File: src/rtl/register_file.sv
// Register file with per-register pending-write scoreboard.
// Ports: clk/rst, S/M read ports with hazard, issue reserve, writeback, errFlag.
module register_file #(
    parameter int                    DATA_WIDTH = 16,
    parameter int                    PEND_MAX   = 3,
    parameter logic [DATA_WIDTH-1:0] SP_RESET   = '0
) (
    input  logic                  clk,
    input  logic                  rst,
    input  logic [3:0]            registerS,
    input  logic [3:0]            registerM,
    input  logic                  useS,
    input  logic                  useM,
    output logic [DATA_WIDTH-1:0] dataS,
    output logic [DATA_WIDTH-1:0] dataM,
    output logic                  hazard,
    input  logic                  issueValid,
    input  logic [3:0]            issueDest,
    output logic                  issueFull,
    input  logic                  writeEnable,
    input  logic [3:0]            writeAddr,
    input  logic [DATA_WIDTH-1:0] writeData,
    output logic                  errFlag
);

    localparam int         NREG    = 12;
    localparam int         SP_IDX  = 9;
    localparam logic [1:0] CNT_MAX = 2'(PEND_MAX);

    logic [DATA_WIDTH-1:0] regs     [NREG];
    logic [1:0]            cnt      [NREG];
    logic [1:0]            cnt_next [NREG];

    logic [NREG-1:0]       rel_vec;
    logic [NREG-1:0]       acc_vec;
    logic [DATA_WIDTH-1:0] rd_s;
    logic [DATA_WIDTH-1:0] rd_m;
    logic                  hz_next;
    logic                  err_hit;

    // Release: a writeback retires one reservation, if any exists.
    always_comb begin
        rel_vec = '0;
        for (int i = 0; i < NREG; i++) begin
            rel_vec[i] = writeEnable && (writeAddr == 4'(i))
                         && (cnt[i] != 2'd0);
        end
    end

    // A saturated slot still accepts when the same cycle frees it.
    always_comb begin
        issueFull = 1'b0;
        for (int i = 0; i < NREG; i++) begin
            if (issueValid && (issueDest == 4'(i))
                && (cnt[i] == CNT_MAX) && !rel_vec[i]) begin
                issueFull = 1'b1;
            end
        end
    end

    always_comb begin
        acc_vec = '0;
        for (int i = 0; i < NREG; i++) begin
            acc_vec[i] = issueValid && (issueDest == 4'(i)) && !issueFull;
        end
    end

    always_comb begin
        for (int i = 0; i < NREG; i++) begin
            cnt_next[i] = cnt[i] + {1'b0, acc_vec[i]} - {1'b0, rel_vec[i]};
        end
    end

    // Hazard looks at next-cycle counts so it lines up with the read data.
    always_comb begin
        hz_next = 1'b0;
        for (int i = 0; i < NREG; i++) begin
            if (useS && (registerS == 4'(i)) && (cnt_next[i] != 2'd0)) begin
                hz_next = 1'b1;
            end
            if (useM && (registerM == 4'(i)) && (cnt_next[i] != 2'd0)) begin
                hz_next = 1'b1;
            end
        end
    end

    // Read muxes with write-through bypass; unmapped indices read 0.
    always_comb begin
        rd_s = '0;
        rd_m = '0;
        for (int i = 0; i < NREG; i++) begin
            if (registerS == 4'(i)) begin
                rd_s = (writeEnable && (writeAddr == 4'(i)))
                       ? writeData : regs[i];
            end
            if (registerM == 4'(i)) begin
                rd_m = (writeEnable && (writeAddr == 4'(i)))
                       ? writeData : regs[i];
            end
        end
    end

    always_comb begin
        err_hit = 1'b0;
        for (int i = 0; i < NREG; i++) begin
            if (writeEnable && (writeAddr == 4'(i)) && (cnt[i] == 2'd0)) begin
                err_hit = 1'b1;
            end
        end
    end

    always_ff @(posedge clk or negedge rst) begin
        if (!rst) begin
            for (int i = 0; i < NREG; i++) begin
                regs[i] <= (i == SP_IDX) ? SP_RESET : '0;
                cnt[i]  <= 2'd0;
            end
            dataS   <= '0;
            dataM   <= '0;
            hazard  <= 1'b0;
            errFlag <= 1'b0;
        end else begin
            for (int i = 0; i < NREG; i++) begin
                if (writeEnable && (writeAddr == 4'(i))) begin
                    regs[i] <= writeData;
                end
                cnt[i] <= cnt_next[i];
            end
            dataS  <= rd_s;
            dataM  <= rd_m;
            hazard <= hz_next;
            if (err_hit) begin
                errFlag <= 1'b1;
            end
        end
    end

endmodule

File: config.mk
export PLATFORM = ihp-sg13g2
export DESIGN_NAME = register_file
export DESIGN_NICKNAME = d
export VERILOG_FILES = /design/src/rtl/register_file.sv
export SDC_FILE = /design/constraint.sdc
export NUM_CORES = 1
export LEC_CHECK = 0
export BUFFER_PORTS_ARGS = -buffer_cell sg13g2_buf_2
export CORE_MARGIN = 20
export CORE_UTILIZATION = 54
export CTS_CLUSTER_DIAMETER = 30
export DETAILED_ROUTE_END_ITERATION = 12
export GPL_ROUTABILITY_DRIVEN = 0
export PLACE_DENSITY = 0.74
export SETUP_SLACK_MARGIN = 0.02
export SYNTH_ARGS = -nofsm -noshare
export SYNTH_HDL_FRONTEND = slang
export SYNTH_SLANG_ARGS = --single-unit
File: constraint.sdc
create_clock -name clk -period 3.5 [get_ports clk]
set_input_delay 0.525 -clock clk [delete_from_list [all_inputs] [get_ports clk]]
set_output_delay 0.525 -clock clk [all_outputs]
set_load 0.01 [all_outputs]
==> impl_metrics.env, run 1 <==
export IMPL_routed_wl_metal4_mm=6.50
export IMPL_cpMaxStageDelayCell="or3_1"
export IMPL_fmax_mhz=431
export IMPL_root_buffer="buf_8"
export IMPL_syn_nets=1153
export IMPL_drtIter0Drc=1163
export IMPL_cts_resized=0
export IMPL_htree_levels=4
export IMPL_path_cells="buf_2 > nand2b_2 > or3_1 > and4_1 > or4_1 > nor3_1 > nand4_1 > buf_2"
export IMPL_start_kind="input pin"
export IMPL_dr_wl_metal3_mm=25.7
export IMPL_crit_type="input pin to primary output"
export IMPL_slowest_delay_ns=0.28
export IMPL_syn2layout_area_growth_pct=25.0
export IMPL_finalSetupViolCount=0
export IMPL_synth_ff_type="dfrbpq_1"
export IMPL_synthesis_area_mm2=0.0226
export IMPL_drv_fanout=1
export IMPL_ys_ff_latch=250
export IMPL_synth_cells=1115
export IMPL_floorplan_initialDensity_pct=55.3
export IMPL_wl_metal2_mm=26.3
export IMPL_die_area_mm2=0.0599
export IMPL_dieHeight_um=245
export IMPL_cts_buffers=83
export IMPL_required_ns=2.97
export IMPL_avgRoutedWirePerCell_um=43.6
export IMPL_insertion_delay_ns=0.40
export IMPL_post_place_ws_ns=1.15
export IMPL_ys_warn_count=1
export IMPL_grt_max_degree=17
export IMPL_antenna_found_initial=0
export IMPL_fp_row_count=53
export IMPL_die_x_um=245
export IMPL_critPathMaxFanout=8
export IMPL_rsz0062_at_grt="false"
export IMPL_diodes=0
export IMPL_avgSynthCellArea_um2=20.3
export IMPL_yosysMostFrequentCell="dfrbpq_1"
export IMPL_post_cts_repair_setup_buffers=0
export IMPL_p_leak_nw=1090
export IMPL_fin_crit_sh_pct=66.3
export IMPL_drive_above_1_share_pct=16.8
export IMPL_cts_clk_slew_worst_paths_ns=0.02
export IMPL_grt_remaining_overflow=0
export IMPL_ctsHoldBuffers=0
export IMPL_final_max_slew_viol_count=0
export IMPL_viasPerCell=8.07
export IMPL_port_buffers=72
export IMPL_synth_area_leaders="dfrbpq_1 (54%), mux2_1 (15%), a22oi_1 (10%)"
export IMPL_grt_usage_pct=13.0
export IMPL_p_per_area_mw_per_mm2=426
export IMPL_hold_viol=0
export IMPL_outcome="finished with violations"
export IMPL_synth_common_cells="dfrbpq_1 (250), a22oi_1 (208), mux2_1 (192)"
export IMPL_wl_mm=59.1
export IMPL_max_cap_viol_count=0
export IMPL_fin_nets=1337
export IMPL_coreArea_mm2=0.0410
export IMPL_grt_pass1_vias=11043
export IMPL_worstMarginPinSlew_ns=0.715
export IMPL_cp_arrival_ns=1.79
export IMPL_cts_tree="built"
export IMPL_clock_sinks=250
export IMPL_hold_class="register to register"
export IMPL_ios=73
export IMPL_crit_path_frequent_cell="buf_2"
export IMPL_maxSlewHeadroom_pct=71.5
export IMPL_dr_pass1_iters=5
export IMPL_max_vdd_ir_drop_mv=8.15
export IMPL_layout_min_cycle_time_ns=2.32
export IMPL_vias=10943
export IMPL_grt_pass1_wl_mm=86.9
export IMPL_final_antenna_net_count=0
export IMPL_skew_ns=0.00870
export IMPL_setup_tns_ns=0
export IMPL_setup_ws_ns=1.18
export IMPL_yosysTopAreaCell="dfrbpq_1"
export IMPL_synth_distinct_cells=33
export IMPL_drcViolationCount=0
export IMPL_tapCellCount=0
export IMPL_violations="max-fanout violations"
export IMPL_cp_end_kind="primary output"
export IMPL_synth_top_area_share_pct=54.1
export IMPL_place_hpwl_mm=39.6
export IMPL_ys_seq_area_share_pct=54.1
export IMPL_cts_buffer_depth=3
registers in the layout (all words and copies together), names as in the netlist:
| signal | flops |
|---|---|
| dataM | 16 |
| cnt | 24 |
| dataS | 16 |
| errFlag | 1 |
| hazard | 1 |
| regs | 192 |
path summary, 6_finish.rpt:
kind / start / endpoint / slack, ns / cells after the start
setup / recovery: writeAddr[0] / issueFull / 1.18 / 8
hold / removal: regs[74]$_DFF_PN0_ / regs[74]$_DFF_PN0_ / 0.34 / 1
setup reg to reg: cnt[9]$_DFF_PN0_ / hazard$_DFF_PN0_ / 2.15 / 8
hold reg to reg: regs[74]$_DFF_PN0_ / regs[74]$_DFF_PN0_ / 0.34 / 1
max in group asynchronous: rst / regs[35]$_DFF_PN0_ / 1.97 / 5
min in group asynchronous: rst / cnt[10]$_DFF_PN0_ / 0.40 / 1
metrics by stage:
stage               power [W]  instance area (µm²)  instances  hold slack [ns]  util [%]
global placement      0.00606                23200       1214            0.324      56.7
global route           0.0123                28300       1356            0.345      69.1
finish                 0.0120                28300       1356            0.335      69.1
CTS                    0.0120                28300       1356            0.333      69.1
floorplan             0.00571                22600       1115            0.300         -
detailed placement    0.00609                23200       1214            0.327      56.7
critical path: cells and delay by family:
kind                   cells  cell delay [ns]
buffers and inverters      2             0.20
and+or+nand+nor            6             1.08
metal layers:
layer / up-vias / global-route usage, % / share of wire, %
Metal1: 4819 / - / -
Metal2: 5216 / 30.4 / 45
Metal3: 842 / 20.6 / 44
Metal4: 66 / 2.29 / 11
Metal5: - / 0.0880 / 0.82
power by group:
group	internal, W	switching [W]
Clock	0.00444	0.00146
Sequential	0.00480	0.000228
Combinational	0.000474	0.000636
Total	0.00972	0.00233
kinds of logic (layout without fill, tap and decap cells):
family	after synthesis	count (layout)	synth area share [%]
flip-flops	250	250	54.1
AND/OR/NAND/NOR	268	268	12.2
AO/OA/AOI/OAI	264	264	12.4
multiplexers	192	192	15.4
XOR/XNOR	12	12	0.770
buffers and inverters	129	370	5.10
cell usage in the layout (no fill, tap or decap), drive strengths merged:
master	n
or4	2
nand2	25
and2	20
a21oi	14
buf	325
or3	6
nor2	37
or2	16
nand3b	6
a22oi	208
a221oi	3
a21o	6
nor3	30
nor4	11
inv	45
nor2b	11
and4	34
nand2b	13
o21ai	33
mux2	192
nand3	46
and3	1
dfrbpq	250
nand4	10
xnor2	12
cell type report:
cell class,instances,area [µm²]
Timing Repair Buffer,212,1670
Fill cell,1642,12700
Clock inverter,29,212
Multi-Input combinational cell,736,9240
Sequential cell,250,12200
Clock buffer,113,4840
Inverter,16,87.1
Note: power is estimated with default switching activity, not from simulation.
==> run 2, diff against run 1 <==
- clock period: 3.5 -> 2.3 ns (I/O delays scaled with it)
==> run 2 against run 1 <==
Against the previous run:
- the flow still finishes with violations (max-fanout violations)
- clock skew fell by 0.0025 ns
- highest routed layer unchanged
- combinational power is 51% higher
- critical path depth unchanged
- flip-flop and latch count unchanged
- core utilization fell by 1.7 points
- cell area decreased by 2.5%
- first-iteration DRC count is 11% lower
- total power rose by 39%
- die area did not move
- clock power rose by 26%
- global-route usage shrank 0.40 points
==> impl_metrics.env, run 2 (synthesis gave the netlist of run 1 again) <==
export IMPL_max_vdd_ir_drop_mv=6.34
export IMPL_reg2reg_depth=8
export IMPL_post_place_ws_ns=0.337
export IMPL_r2r_end="hazard$_DFF_PN0_"
export IMPL_setup_ws_ns=0.334
export IMPL_max_cap_viol_count=0
export IMPL_grt_usage_pct=12.6
export IMPL_worstMarginPinSlew_ns=0.494
export IMPL_cts_tree="built"
export IMPL_syn2layout_area_growth_pct=21.8
export IMPL_grt_use_metal3_pct=20.9
export IMPL_setup_tns_ns=0
export IMPL_outcome="finished with violations"
export IMPL_crit_type="input pin to primary output"
export IMPL_coreArea_mm2=0.0410
export IMPL_layout_min_cycle_time_ns=1.97
export IMPL_grt_max_degree=17
export IMPL_insertion_delay_ns=0.39
export IMPL_floorplan_initialDensity_pct=55.3
export IMPL_fp_row_count=53
export IMPL_final_antenna_net_count=0
export IMPL_ctsHoldBuffers=0
export IMPL_fin_crit_sh_pct=85.5
export IMPL_p_leak_nw=1100
export IMPL_root_buffer="buf_8"
export IMPL_worst_hold_path_endpoint="regs[173]$_DFF_PN0_"
export IMPL_avgRoutedWirePerCell_um=42.6
export IMPL_top_usage_layer="Metal2"
export IMPL_post_cts_repair_setup_buffers=0
export IMPL_required_ns=1.96
export IMPL_tapCellCount=0
export IMPL_final_max_slew_viol_count=0
export IMPL_dieHeight_um=245
export IMPL_die_area_mm2=0.0599
export IMPL_cp_end_kind="primary output"
export IMPL_drive_above_1_share_pct=16.6
export IMPL_cpMaxStageDelayCell="or2_1"
export IMPL_critPathMaxFanout=8
export IMPL_grt_pass1_vias=10789
export IMPL_violations="max-fanout violations"
export IMPL_gr_usage_metal2_pct=29.1
export IMPL_clock_sinks=250
export IMPL_top_register="regs"
export IMPL_port_buffers=72
export IMPL_regToRegStartpoint="cnt[13]$_DFF_PN0_"
export IMPL_reg_largest_list="regs (192), cnt (24)"
export IMPL_drtIter0Drc=1034
export IMPL_ios=73
export IMPL_hold_class="input pin to register"
export IMPL_cp_arrival_ns=1.62
export IMPL_use_metal4_pct=1.50
export IMPL_vias=10872
export IMPL_fmax_mhz=509
export IMPL_holdPathStages=2
export IMPL_hold_start="writeData[13]"
export IMPL_finalSetupViolCount=0
export IMPL_htree_levels=4
export IMPL_cts_clk_slew_worst_paths_ns=0.02
export IMPL_drcViolationCount=0
export IMPL_place_hpwl_mm=39.7
export IMPL_skew_ns=0.00616
export IMPL_cts_resized=0
export IMPL_wl_mm=57.7
export IMPL_path_cells="buf_2 > nand3b_1 > or2_1 > nand4_1 > a21oi_2 > nor3_1 > nand4_1 > buf_2"
export IMPL_cts_buffers=80
export IMPL_whs_ns=0.228
export IMPL_slowest_delay_ns=0.34
export IMPL_rsz0062_at_grt="false"
export IMPL_antenna_found_initial=0
export IMPL_largest_reg_flops=192
export IMPL_grt_pass1_wl_mm=84.2
export IMPL_maxSlewHeadroom_pct=80.3
export IMPL_p_per_area_mw_per_mm2=608
export IMPL_die_x_um=245
export IMPL_layout_common_cells="dfrbpq_1 (250), a22oi_1 (208), mux2_1 (192)"
export IMPL_crit_family="simple AND/OR/NAND/NOR gates"
export IMPL_fin_nets=1354
export IMPL_layout_commonest_cell="dfrbpq_1"
export IMPL_grt_remaining_overflow=0
export IMPL_start_kind="input pin"
export IMPL_path_buf_inv=2
export IMPL_ff2ff_setup_slack_ns=0.92
export IMPL_drv_fanout=1
export IMPL_hold_viol=0
export IMPL_dr_pass1_iters=5
export IMPL_diodes=0
export IMPL_viasPerCell=8.04
export IMPL_cts_buffer_depth=3
-- run 2: cell count changes in the layout (fill, tap and decap cells not counted), sizes merged --
cell  previous run  this run
buf            325       323
inv             45        44
-- run 2: layout make-up --
type / count / area, µm²
Sequential cell: 250 / 12200
Clock buffer: 91 / 3910
Clock inverter: 28 / 200
Timing Repair Buffer: 232 / 1900
Inverter: 16 / 87.1
Multi-Input combinational cell: 736 / 9240
Fill cell: 1746 / 13400
-- run 2: per-stage QoR --
step                util [%]  power, W  cells  cell area, µm²
global placement        57.3   0.00924   1234           23500
finish                  67.3    0.0168   1353           27600
CTS                     67.3    0.0167   1353           27600
global route            67.3    0.0171   1353           27600
detailed placement      57.3   0.00928   1234           23500
floorplan                  -   0.00869   1115           22600
-- run 2: power breakdown --
group          internal, W  total, W  switching [W]
logic             0.000728   0.00168       0.000954
registers          0.00731   0.00765       0.000344
clock network      0.00547   0.00743        0.00196
total               0.0135    0.0168        0.00326
-- run 2: metal layers --
metal   wire length (µm)  part of all wire (%)
Metal2             25500                    44
Metal3             26400                    46
Metal4              5490                   9.5
Metal5               260                  0.45
-- run 2: worst max path at each step --
stage                 startpoint         to  slack, ns  cells after the start
global placement    writeAddr[3]  issueFull       0.37                      8
finish              writeAddr[3]  issueFull       0.33                      8
floorplan           writeAddr[1]  issueFull       0.59                      9
detailed placement  writeAddr[3]  issueFull       0.34                      8
CTS                 writeAddr[3]  issueFull       0.34                      8
global route        writeAddr[0]  issueFull       0.24                      8
==> run 3, diff against run 2 <==
- ABC_AREA: unset -> 1
==> run 3 against run 2 <==
Against the previous run:
- the run still ends with max-fanout violations unresolved
- final cell count increased by 36%
- first-iteration DRC count increased by 1.4%
- setup slack got worse by 0.036 ns
- synthesized cell count increased by 37%
- die area increased by 2.3%
- clock power increased by 16%
- routed wire length increased by 6.6%
- fmax decreased by 1.8%
- sequential share of layout area decreased by 2.8 points
- worst hold slack got worse by 0.0079 ns
==> impl_metrics.env, run 3 <==
export IMPL_cp_arrival_ns=1.66
export IMPL_ys_ff_latch=250
export IMPL_max_vdd_ir_drop_mv=9.01
export IMPL_die_area_mm2=0.0613
export IMPL_outcome="finished with violations"
export IMPL_regArea_mm2=0.0122
export IMPL_fillers=1859
export IMPL_largest_reg_flops=192
export IMPL_drcViolationCount=0
export IMPL_crit_type="input pin to primary output"
export IMPL_rsz0062_at_grt="false"
export IMPL_cts_tree="built"
export IMPL_antenna_found_initial=0
export IMPL_avgRoutedWirePerCell_um=33.5
export IMPL_whs_ns=0.220
export IMPL_synth_distinct_cells=33
export IMPL_htree_levels=4
export IMPL_cp_end_kind="primary output"
export IMPL_ys_seq_area_share_pct=52.7
export IMPL_post_place_ws_ns=0.270
export IMPL_ys_warn_count=1
export IMPL_skew_ns=0.00651
export IMPL_hold_class="input pin to asynchronous set/reset pin"
export IMPL_die_x_um=247
export IMPL_synth_common_cells="dfrbpq_1 (250), inv_1 (200), nand2_1 (194)"
export IMPL_cts_buffers=84
export IMPL_worstMarginPinSlew_ns=0.855
export IMPL_p_leak_nw=1060
export IMPL_wl_mm=61.5
export IMPL_tapCellCount=0
export IMPL_avgSynthCellArea_um2=15.3
export IMPL_coreArea_mm2=0.0422
export IMPL_drive_above_1_share_pct=14.9
export IMPL_required_ns=1.96
export IMPL_syn2layout_area_growth_pct=26.5
export IMPL_synthesis_area_mm2=0.0232
export IMPL_grt_pass1_wl_mm=91.8
export IMPL_dr_pass1_iters=5
export IMPL_grt_max_degree=17
export IMPL_fin_crit_sh_pct=87.0
export IMPL_floorplan_initialDensity_pct=55.1
export IMPL_start_kind="input pin"
export IMPL_fmax_mhz=500
export IMPL_port_buffers=72
export IMPL_place_hpwl_mm=44.3
export IMPL_layout_commonest_cell="dfrbpq_1"
export IMPL_max_cap_viol_count=0
export IMPL_cts_resized=0
export IMPL_hold_viol=0
export IMPL_fin_util_pct=69.7
export IMPL_final_antenna_net_count=0
export IMPL_reg_largest_list="regs (192), cnt (24)"
export IMPL_fp_row_count=54
export IMPL_yosysMostFrequentCell="dfrbpq_1"
export IMPL_viasPerCell=6.96
export IMPL_p_per_area_mw_per_mm2=594
export IMPL_synth_top_area_share_pct=52.7
export IMPL_maxSlewHeadroom_pct=65.9
export IMPL_multi_input_area_mm2=0.00898
export IMPL_setup_ws_ns=0.298
export IMPL_ctsHoldBuffers=0
export IMPL_dieHeight_um=247
export IMPL_finalSetupViolCount=0
export IMPL_violations="max-fanout violations"
export IMPL_grt_usage_pct=13.1
export IMPL_grt_remaining_overflow=0
export IMPL_layout_min_cycle_time_ns=2.00
export IMPL_yosysTopAreaCell="dfrbpq_1"
export IMPL_post_cts_repair_setup_buffers=0
export IMPL_vias=12781
export IMPL_ios=73
export IMPL_setup_tns_ns=0
export IMPL_layout_common_cells="dfrbpq_1 (250), inv_1 (217), nand2_1 (194)"
export IMPL_synth_area_leaders="dfrbpq_1 (53%), nand2_1 (6.1%), nor2_1 (5.7%)"
export IMPL_clock_sinks=250
export IMPL_diodes=0
export IMPL_critPathMaxFanout=8
export IMPL_root_buffer="buf_8"
export IMPL_insertion_delay_ns=0.39
export IMPL_final_max_slew_viol_count=0
export IMPL_grt_pass1_vias=12223
export IMPL_synth_ff_type="dfrbpq_1"
export IMPL_synth_cells=1523
export IMPL_drv_fanout=1
export IMPL_total_power_w=0.0175
export IMPL_drtIter0Drc=1048
export IMPL_syn_nets=1561
export IMPL_cts_buffer_depth=3
export IMPL_cts_clk_slew_worst_paths_ns=0.02
export IMPL_fin_nets=1824
export IMPL_top_register="regs"
[run 3: logic make-up (layout without fill, tap and decap cells)]
logic type	Yosys count	in the layout	share of synthesized area [%]
flip-flops	250	250	52.7
AND/OR/NAND/NOR	549	549	19.6
XOR/XNOR	16	16	0.999
buffers and inverters	304	618	8.70
AO/OA/AOI/OAI	404	404	18.0
[run 3: layout make-up]
cell class | instances | area share [%]
Sequential cell | 250 | 41.6
Multi-Input combinational cell | 969 | 30.5
Clock buffer | 108 | 15.9
Timing Repair Buffer | 275 | 7.45
Inverter | 206 | 3.86
Clock inverter | 29 | 0.623
[run 3: power by group]
group / internal, W / total [W] / switching (W)
combinational: 0.000496 / 0.00149 / 0.000994
sequential: 0.00709 / 0.00733 / 0.000233
clock: 0.00652 / 0.00864 / 0.00212
total: 0.0141 / 0.0175 / 0.00335
[run 3: layer usage]
metal,GRT usage [%],wire length [µm],up-vias
Metal5,0.0956,326,-
Metal4,1.75,6470,30
Metal3,20.6,27200,838
Metal2,31.4,27500,5976
Metal1,-,-,5937
[run 3: critical path, cell delays in order]
cell	delay (ns)
buf_2	0.08
nor2b_2	0.16
nand3_1	0.31
nand4_1	0.11
nand3_1	0.13
nor2_2	0.20
buf_2	0.19
inv_2	0.05
buf_2	0.09
[run 3: final timing paths]
kind                                    from                  end  slack (ns)  depth (start not counted)
setup / recovery                writeAddr[2]            issueFull        0.30                          9
hold / removal                           rst  regs[130]$_DFF_PN0_        0.22                          1
setup reg to reg           cnt[21]$_DFF_PN0_    cnt[13]$_DFF_PN0_        0.76                         12
hold reg to reg            cnt[16]$_DFF_PN0_    cnt[16]$_DFF_PN0_        0.32                          1
max in group asynchronous                rst  regs[113]$_DFF_PN0_        1.36                          4
min in group clk               writeData[15]   regs[15]$_DFF_PN0_        0.28                          3
[run 3: stage by stage]
step | instances | cell area, µm²
after floorplan | 1523 | 23200
after global placement | 1700 | 24600
after detailed placement | 1700 | 24600
after CTS | 1837 | 29400
after global routing | 1837 | 29400
final | 1837 | 29400
